<file path="src/rtl/sevenseg_pkg.sv">
// Shared constants, FSM state type and segment encoder for the serial seven-segment driver.
package sevenseg_pkg;

    localparam logic [7:0] CMD_DATA_AUTOINC = 8'h40;
    localparam logic [7:0] CMD_ADDR0        = 8'hC0;
    localparam logic [7:0] CMD_DISP         = 8'h80;

    typedef enum logic [2:0] {
        IDLE    = 3'd0,
        T1_SEND = 3'd1,
        T1_END  = 3'd2,
        T2_SEND = 3'd3,
        T2_END  = 3'd4,
        T3_SEND = 3'd5,
        T3_END  = 3'd6,
        DONE    = 3'd7
    } state_t;

    // Hex nibble to segment pattern, bit order gfedcba.
    function automatic logic [6:0] seg_encode(input logic [3:0] nibble);
        logic [6:0] seg;
        case (nibble)
            4'h0:    seg = 7'h3F;
            4'h1:    seg = 7'h06;
            4'h2:    seg = 7'h5B;
            4'h3:    seg = 7'h4F;
            4'h4:    seg = 7'h66;
            4'h5:    seg = 7'h6D;
            4'h6:    seg = 7'h7D;
            4'h7:    seg = 7'h07;
            4'h8:    seg = 7'h7F;
            4'h9:    seg = 7'h6F;
            4'hA:    seg = 7'h77;
            4'hB:    seg = 7'h7C;
            4'hC:    seg = 7'h39;
            4'hD:    seg = 7'h5E;
            4'hE:    seg = 7'h79;
            4'hF:    seg = 7'h71;
            default: seg = 7'h00;
        endcase
        return seg;
    endfunction

endpackage

</file>
<file path="src/rtl/sevenseg_snapshot.sv">
// Captures display inputs at frame start and holds the encoded digit bytes and display command.
// Build option LEADING_ZERO_BLANK_EN blanks zero digits above the highest non-zero digit.
module sevenseg_snapshot
    import sevenseg_pkg::*;
#(
    parameter int NUM_SEGS   = 4,
    parameter int DIGIT_BITS = 4
) (
    input  logic                         clk,
    input  logic                         rst_n,
    input  logic                         load,
    input  logic [NUM_SEGS*DIGIT_BITS-1:0] digits,
    input  logic [NUM_SEGS-1:0]          dp,
    input  logic [2:0]                   brightness,
    input  logic                         display_on,
    output logic [NUM_SEGS*8-1:0]        seg_bytes,
    output logic [7:0]                   disp_cmd
);

    logic [NUM_SEGS-1:0]   blank_s;
    logic [NUM_SEGS*8-1:0] enc_s;

`ifdef LEADING_ZERO_BLANK_EN
    logic seen_s;

    // Mark leading zero digits, scanning from the most significant; digit 0 always shows.
    always_comb begin
        blank_s = '0;
        seen_s  = 1'b0;
        for (int k = NUM_SEGS - 1; k > 0; k--) begin
            if (digits[k*DIGIT_BITS +: 4] != 4'h0) begin
                seen_s = 1'b1;
            end else begin
                seen_s = seen_s;
            end
            blank_s[k] = ~seen_s;
        end
    end
`else
    // No blanking in this build.
    always_comb begin
        blank_s = '0;
    end
`endif

    // Encode every digit; the decimal point survives blanking.
    always_comb begin
        enc_s = '0;
        for (int k = 0; k < NUM_SEGS; k++) begin
            enc_s[k*8 +: 8] = {dp[k], blank_s[k] ? 7'h00 : seg_encode(digits[k*DIGIT_BITS +: 4])};
        end
    end

    // Snapshot registers, written only when a frame starts.
    always_ff @(posedge clk or negedge rst_n) begin
        if (!rst_n) begin
            seg_bytes <= '0;
            disp_cmd  <= 8'h00;
        end else if (load) begin
            seg_bytes <= enc_s;
            disp_cmd  <= CMD_DISP | {4'b0000, display_on, brightness};
        end else begin
            seg_bytes <= seg_bytes;
            disp_cmd  <= disp_cmd;
        end
    end

endmodule

</file>
<file path="src/rtl/sevenseg_serial_multi.sv">
// Periodic refresh driver for TM1637-style displays: three serial_2wire transactions per frame.
// Build option LEADING_ZERO_BLANK_EN is handled inside sevenseg_snapshot.
module sevenseg_serial_multi
    import sevenseg_pkg::*;
#(
    parameter int MAIN_CLK   = 27_000_000,
    parameter int UPDATE_HZ  = 20,
    parameter int BUS_BITS   = 8,
    parameter int NUM_SEGS   = 4,
    parameter int DIGIT_BITS = 4
) (
    input  logic                           in_clk,
    input  logic                           in_rst_n,
    input  logic                           in_update,
    input  logic [NUM_SEGS*DIGIT_BITS-1:0] in_digits,
    input  logic [NUM_SEGS-1:0]            in_dp,
    input  logic [2:0]                     in_brightness,
    input  logic                           in_display_on,
    input  logic                           in_bus_ready,
    input  logic                           in_bus_next_word,
    output logic                           out_bus_enable,
    output logic [BUS_BITS-1:0]            out_bus_data,
    output logic                           out_busy,
    output logic                           out_frame_done
);

    localparam int PERIOD = MAIN_CLK / UPDATE_HZ;
    localparam int TMR_W  = (PERIOD > 1) ? $clog2(PERIOD) : 1;
    localparam int IDX_W  = $clog2(NUM_SEGS + 2);
    localparam logic [TMR_W-1:0] TMR_RELOAD = TMR_W'(PERIOD - 1);
    localparam logic [IDX_W-1:0] T2_LAST    = IDX_W'(NUM_SEGS);

    state_t                state_r;
    logic [IDX_W-1:0]      idx_r;
    logic [IDX_W-1:0]      idx_next_s;
    logic [TMR_W-1:0]      timer_r;
    logic                  start_s;
    logic [7:0]            t2_word_s;
    logic [NUM_SEGS*8-1:0] seg_bytes_s;
    logic [7:0]            disp_cmd_s;

    sevenseg_snapshot #(
        .NUM_SEGS   (NUM_SEGS),
        .DIGIT_BITS (DIGIT_BITS)
    ) u_snapshot (
        .clk        (in_clk),
        .rst_n      (in_rst_n),
        .load       (start_s),
        .digits     (in_digits),
        .dp         (in_dp),
        .brightness (in_brightness),
        .display_on (in_display_on),
        .seg_bytes  (seg_bytes_s),
        .disp_cmd   (disp_cmd_s)
    );

    // Frame start: idle, refresh period elapsed, refresh allowed and bus free.
    always_comb begin
        start_s = (state_r == IDLE) && (timer_r == '0) && in_update && in_bus_ready;
    end

    // Next T2 word: index 1 carries the most significant digit.
    always_comb begin
        idx_next_s = idx_r + IDX_W'(1);
        t2_word_s  = CMD_ADDR0;
        for (int k = 0; k < NUM_SEGS; k++) begin
            if (idx_next_s == IDX_W'(NUM_SEGS - k)) begin
                t2_word_s = seg_bytes_s[k*8 +: 8];
            end else begin
                t2_word_s = t2_word_s;
            end
        end
    end

    // Refresh timer; holds at zero ("expired") so an overrun frame starts as soon as possible.
    always_ff @(posedge in_clk or negedge in_rst_n) begin
        if (!in_rst_n) begin
            timer_r <= '0;
        end else if (start_s) begin
            timer_r <= TMR_RELOAD;
        end else if (timer_r != '0) begin
            timer_r <= timer_r - TMR_W'(1);
        end else begin
            timer_r <= timer_r;
        end
    end

    // Frame sequencer with registered bus and status outputs.
    always_ff @(posedge in_clk or negedge in_rst_n) begin
        if (!in_rst_n) begin
            state_r        <= IDLE;
            idx_r          <= '0;
            out_bus_enable <= 1'b0;
            out_bus_data   <= '0;
            out_busy       <= 1'b0;
            out_frame_done <= 1'b0;
        end else begin
            out_frame_done <= 1'b0;
            case (state_r)
                IDLE: begin
                    if (start_s) begin
                        state_r        <= T1_SEND;
                        idx_r          <= '0;
                        out_busy       <= 1'b1;
                        out_bus_enable <= 1'b1;
                        out_bus_data   <= BUS_BITS'(CMD_DATA_AUTOINC);
                    end
                end
                T1_SEND: begin
                    if (in_bus_next_word) begin
                        state_r        <= T1_END;
                        out_bus_enable <= 1'b0;
                    end
                end
                T1_END: begin
                    if (in_bus_ready) begin
                        state_r        <= T2_SEND;
                        idx_r          <= '0;
                        out_bus_enable <= 1'b1;
                        out_bus_data   <= BUS_BITS'(CMD_ADDR0);
                    end
                end
                T2_SEND: begin
                    if (in_bus_next_word) begin
                        if (idx_r == T2_LAST) begin
                            state_r        <= T2_END;
                            out_bus_enable <= 1'b0;
                        end else begin
                            idx_r        <= idx_next_s;
                            out_bus_data <= BUS_BITS'(t2_word_s);
                        end
                    end
                end
                T2_END: begin
                    if (in_bus_ready) begin
                        state_r        <= T3_SEND;
                        idx_r          <= '0;
                        out_bus_enable <= 1'b1;
                        out_bus_data   <= BUS_BITS'(disp_cmd_s);
                    end
                end
                T3_SEND: begin
                    if (in_bus_next_word) begin
                        state_r        <= T3_END;
                        out_bus_enable <= 1'b0;
                    end
                end
                T3_END: begin
                    if (in_bus_ready) begin
                        state_r        <= DONE;
                        out_busy       <= 1'b0;
                        out_frame_done <= 1'b1;
                    end
                end
                DONE: begin
                    state_r <= IDLE;
                end
                default: begin
                    state_r        <= IDLE;
                    out_bus_enable <= 1'b0;
                    out_busy       <= 1'b0;
                end
            endcase
        end
    end

endmodule

</file>
<file path="config.mk">
export PLATFORM = asap7
export DESIGN_NAME = sevenseg_serial_multi
export DESIGN_NICKNAME = d
export VERILOG_FILES = /design/src/rtl/sevenseg_pkg.sv /design/src/rtl/sevenseg_snapshot.sv /design/src/rtl/sevenseg_serial_multi.sv
export SDC_FILE = /design/constraint.sdc
export NUM_CORES = 1
export LEC_CHECK = 0
export ABC_AREA = 1
export BUFFER_PORTS_ARGS = -buffer_cell BUFx2_ASAP7_75t_R
export CAP_MARGIN = 20
export CORE_UTILIZATION = 65
export CORNER = TC
export CTS_BUF_LIST = BUFx8_ASAP7_75t_R
export DETAILED_ROUTE_END_ITERATION = 7
export HOLD_SLACK_MARGIN = 5.0
export PLACE_DENSITY_LB_ADDON = 0.15
export SKIP_CTS_REPAIR_TIMING = 1
export SLEW_MARGIN = 20
export SYNTH_ARGS = -nofsm -noshare
export SYNTH_HDL_FRONTEND = slang
export SYNTH_SLANG_ARGS = --single-unit
</file>
<file path="constraint.sdc">
# times in ps, capacitances in fF
create_clock -name in_clk -period 480 [get_ports in_clk]
set_input_delay 48 -clock in_clk [delete_from_list [all_inputs] [get_ports in_clk]]
set_output_delay 48 -clock in_clk [all_outputs]
set_load 3 [all_outputs]
</file>
* Word-level counts from Yosys, hierarchy flattened
Memory sizes are Yosys's and may differ from the RTL's. A register that Yosys moved wholly into a read port is not among the register bits. Index checks and enable logic that the tools add are counted.
Storage, ports and cells: word-level logic and storage cells 96, memories 4, flip-flop bits (word level) 75, bits in read-only memories 448
Cells by class: muxes and demuxes 36, add/subtract/negate cells 2, eq/ne operators 23, reductions and logical operators 22
Memories:
- (no name shown) | depth 16, width 7, rd ports 1, clocked after Yosys merged registers in 1, wr ports 0, line sevenseg_pkg.sv:22 | case (nibble)
- (no name shown) | depth 16, width 7, rd ports 1, clocked after Yosys merged registers in 1, wr ports 0, line sevenseg_pkg.sv:22
- (no name shown) | depth 16, width 7, rd ports 1, clocked after Yosys merged registers in 1, wr ports 0, line sevenseg_pkg.sv:22
- (no name shown) | depth 16, width 7, rd ports 1, clocked after Yosys merged registers in 1, wr ports 0, line sevenseg_pkg.sv:22
Operator list (count):
- 2-to-1 mux 8 bit | 9
- 2-to-1 mux 21 bit | 2
- 2-to-1 mux 3 bit | 12
- one-hot mux 8 bit (4 select lines) | 1
- one-hot mux 3 bit (8 select lines) | 1
- zero test 21 bit | 1
- nonzero test 21 bit | 1
- subtractor 21 x 1 -> 21 bit (second input constant) | 1
- equality test 3 bit (second input constant) | 6
- != test 2 bit (second input constant) | 9
- equality test 3 x 2 -> 1 bit (second input constant) | 4
- AND reduction 6 bit | 2
- one-hot mux 3 bit (3 select lines) | 1
- 2-to-1 mux 1 bit | 8
- AND reduction 8 bit | 1
- nonzero test 4 bit | 2
- equality test 3 x 1 -> 1 bit (second input constant) | 2
- AND reduction 5 bit | 1
- zero test 1 bit | 4
- != test 2 x 1 -> 1 bit (second input constant) | 2
- one-hot mux 1 bit (4 select lines) | 1
- nonzero test 2 bit | 2
- OR reduction 2 bit | 2
- adder 3 x 1 -> 3 bit (second input constant) | 1
- 5 further kinds | 7

* Longest topological paths before layout
Gate-level depths: netlist of the first run.
depth after elaboration 9, mapped depth 11

* Modules after synthesis
A second synthesis of the first run with hierarchy kept.
Unflattened totals: cells, all modules 622, area, all modules 79.811 sq um
Modules (own cells, without submodules):
- sevenseg_serial_multi | instances 1, area an instance 41.888 sq um, cells an instance 320
- sevenseg_snapshot | instances 1, area an instance 37.923 sq um, cells an instance 302

* Worst setup path after synthesis of the first run
No wires, ideal clock.
kind reg-to-reg, start register timer_r[1], end register timer_r[1], library setup time 28.2 ps, cell stages (with the launch flop) 10, required time 451.8 ps, period minus slack after synthesis 311.9 ps, setup slack 168.1 ps, path buffers 0, data arrival time 283.7 ps, cells stage by stage DFFASRHQNx1 NAND2x2 NOR2x2 NAND2x2 NOR2x2 NAND2x2 NOR2x1 INVx3 AND2x4 XNOR2x1
Between the ends: word-level cells in the longest chain between the ends 5
RTL lines:
- start, declared | line sevenseg_serial_multi.sv:36 | logic [TMR_W-1:0] timer_r;
- start signal, assigned | line sevenseg_serial_multi.sv:82 | timer_r <= timer_r - TMR_W'(1);
- start signal, assigned | line sevenseg_serial_multi.sv:84 | timer_r <= timer_r;
- parallel branches: the longest is 5 deep, another holds subtractor 21 x 1 -> 21 bit
Several ways; the timed one is not identified. The select of a mux whose other input is x is not followed. A chain may end at the register's enable or synchronous reset.

* Worst setup path in the final report of the first run
start register state_r[1], end register u_snapshot.seg_bytes[26]
Between the ends: word-level cells in the longest chain between the ends 4
RTL lines:
- start, declared | line sevenseg_serial_multi.sv:33 | state_t state_r;
- start signal, assigned | line sevenseg_serial_multi.sv:91 | state_r <= IDLE;
- start signal, assigned | line sevenseg_serial_multi.sv:102 | state_r <= T1_SEND;
- start signal, assigned | line sevenseg_serial_multi.sv:111 | state_r <= T1_END;
- zero test 3 bit | line sevenseg_serial_multi.sv:59 | start_s = (state_r == IDLE) && (timer_r == '0) && in_update && in_bus_ready;
- logical AND 1 bit (3 in series) | line sevenseg_serial_multi.sv:59
- end, declared | line sevenseg_snapshot.sv:16 | output logic [NUM_SEGS*8-1:0] seg_bytes,
No other way between the ends.

==> results of run 1 <==
==> registers in the layout (all words and copies together) (netlist names) <==
| register | cells |
|---|---|
| u_snapshot.seg_bytes | 32 |
| out_busy | 1 |
| out_frame_done | 1 |
| timer_r | 21 |
| idx_r | 3 |
| out_bus_enable | 1 |
| state_r | 3 |
| out_bus_data | 8 |
| u_snapshot.disp_cmd | 5 |
==> worst max-delay path, stage by stage, from the launching register on <==
cell and delay (ps):
DFFASRHQNx1 85, AND2x2 40, NAND2x1 17, NOR2x1 32, NAND3x2 41, INVx2 78
NOR2x1 25, AO21x1 22
==> worst max-delay path by stage <==
stage	cells past startpoint	startpoint	slack, ps	end
after global routing	8	timer_r[1]$_DFFE_PN0P_	90	u_snapshot.seg_bytes[17]$_DFFE_PN0P_
final	7	state_r[1]$_DFFE_PN0P_	109	u_snapshot.seg_bytes[26]$_DFFE_PN0P_
after detailed placement	7	state_r[1]$_DFFE_PN0P_	110	u_snapshot.seg_bytes[14]$_DFFE_PN0P_
after global placement	7	state_r[1]$_DFFE_PN0P_	120	u_snapshot.seg_bytes[14]$_DFFE_PN0P_
after floorplan	9	timer_r[1]$_DFFE_PN0P_	168	timer_r[1]$_DFFE_PN0P_
after CTS	7	state_r[1]$_DFFE_PN0P_	110	u_snapshot.seg_bytes[14]$_DFFE_PN0P_
==> cell type report <==
cell class	count	area [um2]
Clock inverter	6	0.379
Inverter	73	3.28
Tie cell	75	3.28
Tap cell	76	2.22
Sequential cell	75	28.4
Fill cell	570	26.9
Multi-Input combinational cell	379	38.6
Timing Repair Buffer	43	3.25
Clock buffer	10	1.75
==> metrics by stage <==
| step | util [%] | setup slack, ps | std cells |
|---|---|---|---|
| floorplan | - | 168 | 626 |
| global placement | 73.0 | 120 | 720 |
| detailed placement | 73.2 | 110 | 721 |
| CTS | 75.1 | 110 | 737 |
| global route | 75.1 | 89.6 | 737 |
| finish | 75.1 | 109 | 737 |
==> where the power goes <==
part           total [mW]  switching, mW  internal, mW
logic              0.0385         0.0233        0.0152
clock network       0.140         0.0661        0.0742
registers           0.135        0.00137         0.133
total               0.314         0.0908         0.223
==> cell usage in the layout (no fill, tap or decap), types with 2 or more instances in the layout <==
cell	count
XOR2x2	2
AOI21x1	7
XNOR2x2	3
AO22x1	3
AO21x1	72
NAND2x1	61
INVx2	5
TIEHIx1	75
NOR2x1	49
NOR3x1	2
INVx3	3
INVx1	70
AO32x1	3
OAI21x1	45
AND4x1	3
NAND3x1	16
AND2x2	28
AND3x1	13
OR3x1	18
NOR2x2	3
OR4x1	9
AOI22x1	4
OA211x2	11
OAI22x1	2
OA21x2	15
BUFx2	39
BUFx3	3
DFFASRHQNx1	75
BUFx8	10
NAND2x2	5
==> kinds of logic after synthesis <==
group / after synthesis / synth area share [%]
DFF: 75 / 39.2
buffers and inverters: 97 / 7.48
and+or+nand+nor: 210 / 28.4
AOI/OAI and AO/OA: 163 / 23.5
xor gates and xnor gates: 6 / 1.35
other: 1 / 0.0603
==> metal layers <==
layer	GRT usage, %	share of wire (%)	up-vias
M7	0	0	-
M6	0	0	0
M5	2.32	2.4	0
M4	2.51	12	26
M3	18.5	50	296
M2	24.0	36	2700
M1	-	-	1960
==> impl_results.md, run 1 <==
- Worst Max-Slew Pin Slew: 228 ps
- WHS Endpoint: u_snapshot.seg_bytes[7]$_DFFE_PN0P_
- Clk Latency, worst-skew pair: around 54 ps
- Post-DP Area: between 70 and 80 um2
- R2r setup slk: between 100 and 150 ps
- H-Tree Depth: 3
- Final WL: approximately 1.2 mm
- Min-delay src: in_dp[0]
- Die height: between 10 and 15 um
- Largest net degree at the start of global routing: 52
- CTS tree: built
- Yosys warnings: 5
- Finished Cell Area: 81.2 um2
- Maxcap violations: 0
- Status: finished clean
- Routed wl M4: roughly 140 um
- #FFs+latches synth: 75
- Pwr Density: roughly 3900 nW/um2
- Via density: a little under 7
- Net count, final: roughly 690
- CP Data Required Time: roughly 510 ps
- Hold Path Depth: 2
- Clock Tree Buf Depth: 2
- Residual DRC: 0
- Synth Instances: between 500 and 600
- WL per Instance: roughly 1.6 um
- Num CTS Buffers: 9
- Fmax: around 2.7 GHz
- Maximum fanout along the worst path: 43
- Period utilisation layout: approximately 77%
- CP endpoint kind: register
- Grt total ovfl: 0
- Setup CP Type: reg2reg
- Worst IR drop on VDD: ~0.0033 V
- Synth top area cells: DFFASRHQNx1 (39%), AO21x1 (8.7%), NAND2x1 (7.4%)
- R2R depth: 7
- Fin Hold WS: 15.5 ps
- Core Region: ~110 um2
- Cell with the most instances after synthesis: DFFASRHQNx1
- IO buf count: 39
- Leak: 64.5 nW
- First-pass iteration count of the detailed router: 3
- Gp weighted congestion: 0.615
- Hold Crit Class: in2reg
- DPL Wire Length: about 950 um
- Post-Syn Area: just over 70 um2
- Synth Flop Type: DFFASRHQNx1
- Synth cell types: 37
- Seq/Total Area, Yosys: about two fifths
- Cell taking the most area after synthesis: DFFASRHQNx1
- Initial Utilization: between 60% and 70%
- Setup violators final: 0
- Setup_tns: 0 ps
- CTS root buf: BUFx8
- Layout overhead on the synthesized area: 12.0%
- Worst-path clk slew: about 16 ps
- Synth Area per Inst: ~0.13 um2
- Startpoint Class: register
- Unrepaired setup endpoints after global routing: false
- Die X: roughly 13 um
- Vias in the first global route: about 4500
- Die Area: 158 um2
- Synth top cells by count: DFFASRHQNx1 (75), AO21x1 (72), INVx1 (69)
- Asr flop ratio synth: 100%
- Final Hold Vio Count: 0
- Row count: 38
- DR iter-0 viols: just under 100
- Antenna diodes: 0
- FF-to-FF End: u_snapshot.seg_bytes[26]$_DFFE_PN0P_
- Sink Count: 75
- R2R Path Start: state_r[1]$_DFFE_PN0P_
- Fraction of layout cells with a size suffix above 1: around a fifth
- Max-slew violation count: 0
- Yosys top cell area share: between 30 and 40%
- First-pass GRT wire length: roughly 2.1 mm
- Wl on M2: 432 um
- All-Layer GR Usage: about a tenth
- Tmin final: 371 ps
- Max-slew headroom: around 29%
- Total power: approximately 0.31 mW
- Vias: 4982
- Post-route antenna net violation count: 0
- Critical Path AT: 406 ps
- Worst-case clock skew: ~3.7 ps
- DR WL M3: around 610 um
- I/O pins: 40
Power figures use the tool's default switching activity.
==> inputs of run 2 (changes only) <==
--- a/config.mk
+++ b/config.mk
@@ -8,7 +8,7 @@
 export ABC_AREA = 1
 export BUFFER_PORTS_ARGS = -buffer_cell BUFx2_ASAP7_75t_R
 export CAP_MARGIN = 20
-export CORE_UTILIZATION = 65
+export CORE_UTILIZATION = 62
 export CORNER = TC
 export CTS_BUF_LIST = BUFx8_ASAP7_75t_R
 export DETAILED_ROUTE_END_ITERATION = 7
==> constraint.sdc (replaced) <==
# times in ps, capacitances in fF
create_clock -name in_clk -period 360 [get_ports in_clk]
set_input_delay 36 -clock in_clk [delete_from_list [all_inputs] [get_ports in_clk]]
set_output_delay 36 -clock in_clk [all_outputs]
set_load 3 [all_outputs]
==> impl_results.md, run 2 (synthesized netlist as in run 1, its figures left out) <==
- Status: finished clean
- Residual DRC: 0
- Unrepaired setup endpoints after global routing: false
- Layout overhead on the synthesized area: 14.0%
- Row count: 39
- IO buf count: 39
- First-pass iteration count of the detailed router: 4
- Fraction of layout cells with a size suffix above 1: about 22%
- Clk Latency, worst-skew pair: about 54 ps
- Cell Int Power: a little under 0.3 mW
- CP Data Required Time: roughly 400 ps
- Critical Path AT: about 360 ps
- Worst-path clk slew: ~16 ps
- H-Tree Depth: 3
- Period utilisation layout: roughly nine tenths
- Leak: between 60 and 70 nW
- Maxcap violations: 0
- R2R depth: 9
- Startpoint Class: register
- Most frequent cells in the layout: DFFASRHQNx1 (75), TIEHIx1 (75), INVx1 (72), AO21x1 (72), NAND2x1 (61)
- Grt total ovfl: 0
- Switching power total: between 0.1 and 0.15 mW
- Vias in the first global route: 4658
- CP endpoint kind: register
- Die height: around 13 um
- Antenna diodes: 0
- WHS Endpoint: out_frame_done$_DFF_PN0_
- I/O pins: 40
- Tmin final: between 300 and 400 ps
- Core Region: around 110 um2
- Setup violators final: 0
- Num CTS Buffers: 9
- Max-slew violation count: 0
- Fmax: slightly above 3 GHz
- R2r setup slk: roughly 32 ps
- Max-slew headroom: around three fifths
- Pwr Density: 4980 nW/um2
- Maximum fanout along the worst path: 10
- Gp weighted congestion: around 0.60
- CTS tree: built
- FF-to-FF End: timer_r[1]$_DFFE_PN0P_
- Clock share of power: a little over two fifths
- Largest register FFs: 32
- Worst Max-Slew Pin Slew: around 130 ps
- Flop pwr share: a little over two fifths
- Switching Share: between 20% and 30%
- DR iter-0 viols: about 100
- Final Hold Vio Count: 0
- R2R Path Start: timer_r[1]$_DFFE_PN0P_
- Setup CP Type: reg2reg
- Logic gate share of total power: a little over an eighth
- Final WL: roughly 1.2 mm
- Die X: between 10 and 15 um
- Die Area: approximately 160 um2
- CTS root buf: BUFx8
- DPL Wire Length: about 970 um
- Largest net degree at the start of global routing: between 40 and 50
- Worst IR drop on VDD: between 0.003 and 0.004 V
- First-pass GRT wire length: approximately 2.1 mm
- WL per Instance: between 1.5 and 2 um
- Hold Path Depth: 2
- Min-delay src: in_bus_ready
- Via density: ~6.7
- Net count, final: around 700
- Largest regs: u_snapshot.seg_bytes x32, timer_r x21, out_bus_data x8
- Reg with most FFs: u_snapshot.seg_bytes
- Sink Count: 75
- Vias: between 5000 and 6000
- Hold Crit Class: in2reg
- All-Layer GR Usage: a little under a tenth
- Inst Count DP: about 730
- Post-route antenna net violation count: 0
- Clock Tree Buf Depth: 2
- Initial Utilization: about 64%
- Worst-case clock skew: between 3 and 4 ps
- Setup_tns: 0 ps
- Non-filler cells, final: roughly 760
run 2: changes by cell type in the layout (fill, tap and decap cells not counted):
cell / change
BUFx2: +9
BUFx3: +5
BUFx8: -1
INVx5: +1
BUFx6f: +3
INVx2: -2
INVx1: +2
run 2: how the worst max path moves through the flow:
stage,startpoint,end,slack [ps],depth (start not counted)
2_1_floorplan,timer_r[1]$_DFFE_PN0P_,timer_r[1]$_DFFE_PN0P_,48,9
3_3_place_gp,timer_r[1]$_DFFE_PN0P_,timer_r[1]$_DFFE_PN0P_,34,9
3_5_place_dp,timer_r[1]$_DFFE_PN0P_,timer_r[1]$_DFFE_PN0P_,29,9
4_1_cts,timer_r[1]$_DFFE_PN0P_,timer_r[1]$_DFFE_PN0P_,33,9
5_1_grt,timer_r[1]$_DFFE_PN0P_,idx_r[2]$_DFFE_PN0P_,17,9
6_report,timer_r[1]$_DFFE_PN0P_,timer_r[1]$_DFFE_PN0P_,32,9
run 2: final cells by class:
type	count	area, um2
Sequential cell	75	28.4
Tie cell	75	3.28
Fill cell	573	30.5
Timing Repair Buffer	60	4.78
Clock buffer	9	1.57
Inverter	73	3.28
Tap cell	78	2.27
Clock inverter	7	0.452
Multi-Input combinational cell	379	38.6
run 2: routing by layer:
metal | track usage, % | wire, um
M6 | 0 | 0
M7 | 0 | 0
M3 | 18.6 | 613
M4 | 2.62 | 125
M2 | 22.9 | 458
M5 | 2.63 | 30
run 2: worst max-delay path, stage by stage, from the launching register on:
cell         delay, ps
DFFASRHQNx1         76
NAND2x2             26
NOR2x2              23
NAND2x2             24
NOR2x2              28
NAND2x2             26
NOR2x1              29
INVx3               28
AND2x4              26
XNOR2x1             21
run 2: stage by stage:
step | setup slack, ps | cell area, um2 | power (mW) | hold slack, ps | utilization, %
after floorplan | 48.1 | 75.7 | 0.221 | 14.8 | -
after global placement | 34.0 | 80.0 | 0.234 | 55.3 | 70.7
after detailed placement | 29.2 | 80.0 | 0.235 | 55.3 | 70.7
after CTS | 33.3 | 82.0 | 0.412 | -0.650 | 72.5
after global routing | 17.2 | 82.7 | 0.425 | 6.71 | 73.1
final | 32.2 | 82.7 | 0.412 | 7.98 | 73.1
run 2: power groups by stage:
| stage | combinational (mW) | clock [mW] | sequential (mW) |
|---|---|---|---|
| 3_3_place_gp | 0.0505 | 0 | 0.184 |
| 6_report | 0.0534 | 0.179 | 0.179 |
| 5_1_grt | 0.0567 | 0.189 | 0.179 |
| 3_5_place_dp | 0.0513 | 0 | 0.184 |
| 2_1_floorplan | 0.0378 | 0 | 0.184 |
| 4_1_cts | 0.0515 | 0.181 | 0.180 |
==> inputs of run 3 (changes only) <==
--- a/config.mk
+++ b/config.mk
@@ -8,9 +8,9 @@
 export ABC_AREA = 1
 export BUFFER_PORTS_ARGS = -buffer_cell BUFx2_ASAP7_75t_R
 export CAP_MARGIN = 20
-export CORE_UTILIZATION = 62
+export CORE_UTILIZATION = 61
 export CORNER = TC
-export CTS_BUF_LIST = BUFx8_ASAP7_75t_R
+export CTS_BUF_LIST = BUFx16f_ASAP7_75t_R
 export DETAILED_ROUTE_END_ITERATION = 7
 export HOLD_SLACK_MARGIN = 5.0
 export PLACE_DENSITY_LB_ADDON = 0.15
==> impl_results.md, run 3 (synthesized netlist as in run 1, its figures left out) <==
- I/O pins: 40
- Residual DRC: 0
- Layout overhead on the synthesized area: 15.5%
- Net count, final: ~700
- Largest register FFs: 32
- Final Util: 71.4%
- Period utilisation layout: approximately nine tenths
- Tmin final: ~330 ps
- CP Data Required Time: 399 ps
- Crit-path slowest cell: DFFASRHQNx1
- Maximum fanout along the worst path: 34
- Setup CP Type: reg2reg
- Most frequent cells in the layout: DFFASRHQNx1 (75), TIEHIx1 (75), AO21x1 (72)
- Die Area: about 170 um2
- Largest net degree at the start of global routing: 52
- Final Hold Vio Count: 0
- Final WL: between 1 and 1.5 mm
- Inst Count DP: approximately 730
- Die X: between 10 and 15 um
- Vias: approximately 5000
- WL per Instance: ~1.6 um
- Routed wl M4: 113 um
- Antenna diodes: 0
- Unrepaired setup endpoints after global routing: false
- Worst-path clk slew: ~11 ps
- CP bufs+invs: 2
- Pwr Density: 6310 nW/um2
- Worst IR drop on VDD: 0.00530 V
- Initial Utilization: 61.8%
- Gp weighted congestion: about 0.6
- Setup_tns: 0 ps
- Sink Count: 75
- Startpoint Class: register
- DR iter-0 viols: between 100 and 150
- CTS tree: built
- Status: finished clean
- Crit path cell chain: NAND2x2 > NOR2x2 > NAND2x2 > NOR2x2 > NAND3x2 > BUFx6f > AOI21x1 > BUFx6f > NAND3x1 > NAND2x1
- Fraction of layout cells with a size suffix above 1: 21.0%
- Grt total ovfl: 0
- Leak: ~70 nW
- Maxcap violations: 0
- All-Layer GR Usage: 9.56%
- Max-slew violation count: 0
- Max incr delay on CP: 73 ps
- Vias in the first global route: roughly 4500
- Worst Max-Slew Pin Slew: roughly 110 ps
- DR WL M3: roughly 640 um
- Wl on M2: around 460 um
- Non-filler cells, final: between 700 and 800
- IO buf count: 39
- CTS root buf: BUFx16f
- Clock Tree Buf Depth: 2
- Max-slew headroom: about 64%
- Reg with most FFs: u_snapshot.seg_bytes
- Via density: between 6 and 7
- Fin Hold WS: between 6 and 7 ps
- First-pass GRT wire length: ~2.1 mm
- Core Region: about 120 um2
- Post-route antenna net violation count: 0
- H-Tree Depth: 3
- Fmax: just over 3 GHz
- Num CTS Buffers: 9
- Hold Crit Class: in2async
- Row count: 40
- Die height: approximately 13 um
- Setup violators final: 0
- DPL Wire Length: 967 um
- First-pass iteration count of the detailed router: 3
- Clk Latency, worst-skew pair: 48 ps
- Worst-case clock skew: between 4 and 5 ps
- CP endpoint kind: register
- Largest regs: u_snapshot.seg_bytes x32, timer_r x21, out_bus_data x8
- Cell class contributing the biggest share of worst-path delay: simple AND/OR/NAND/NOR gates
- Total power: roughly 0.53 mW
- Critical Path AT: roughly 370 ps
-- run 3: through the flow --
step	setup slack (ps)	instance area, um2
floorplan	48.1	75.7
global placement	35.2	80.2
detailed placement	30.1	80.2
CTS	29.9	83.7
global route	17.4	83.7
finish	30.5	83.7
-- run 3: metal layers --
layer | global-route usage (%) | part of all wire (%) | up-vias
M7 | 0 | 0 | -
M6 | 0 | 0 | 0
M5 | 2.63 | 2.4 | 0
M4 | 2.24 | 9.1 | 33
M3 | 19.3 | 51 | 252
M2 | 22.8 | 37 | 2718
M1 | - | - | 1977
-- run 3: worst paths after layout --
kind / startpoint / endpoint / slack, ps / depth (start not counted)
worst max-delay path: timer_r[1]$_DFFE_PN0P_ / out_bus_data[5]$_DFFE_PN0P_ / 30 / 10
worst min-delay path: in_rst_n / u_snapshot.disp_cmd[3]$_DFFE_PN0P_ / 6 / 1
worst max register to register: timer_r[1]$_DFFE_PN0P_ / out_bus_data[5]$_DFFE_PN0P_ / 30 / 10
worst min register to register: u_snapshot.disp_cmd[7]$_DFFE_PN0P_ / u_snapshot.disp_cmd[7]$_DFFE_PN0P_ / 55 / 1
max in group asynchronous: in_rst_n / timer_r[13]$_DFFE_PN0P_ / 257 / 2
min in group in_clk: in_brightness[1] / u_snapshot.disp_cmd[1]$_DFFE_PN0P_ / 11 / 2
-- run 3: layout make-up --
cell class | instances | area [um2]
Multi-Input combinational cell | 379 | 38.6
Fill cell | 608 | 33.5
Sequential cell | 75 | 28.4
Timing Repair Buffer | 52 | 4.27
Inverter | 73 | 3.28
Tie cell | 75 | 3.28
Clock buffer | 9 | 2.89
Tap cell | 80 | 2.33
Clock inverter | 7 | 0.642
-- run 3: worst reg2reg max path: stages (launching register included) --
cell,delay [ps]
DFFASRHQNx1,73
NAND2x2,26
NOR2x2,23
NAND2x2,24
NOR2x2,29
NAND3x2,24
BUFx6f,36
AOI21x1,19
BUFx6f,30
NAND3x1,27
NAND2x1,11
-- run 3: where the power goes --
group / switching, mW / leakage [nW] / internal (mW) / total, mW
clock: 0.115 / 5.37 / 0.182 / 0.296
combinational: 0.0312 / 51.0 / 0.0205 / 0.0517
sequential: 0.00183 / 13.2 / 0.179 / 0.180
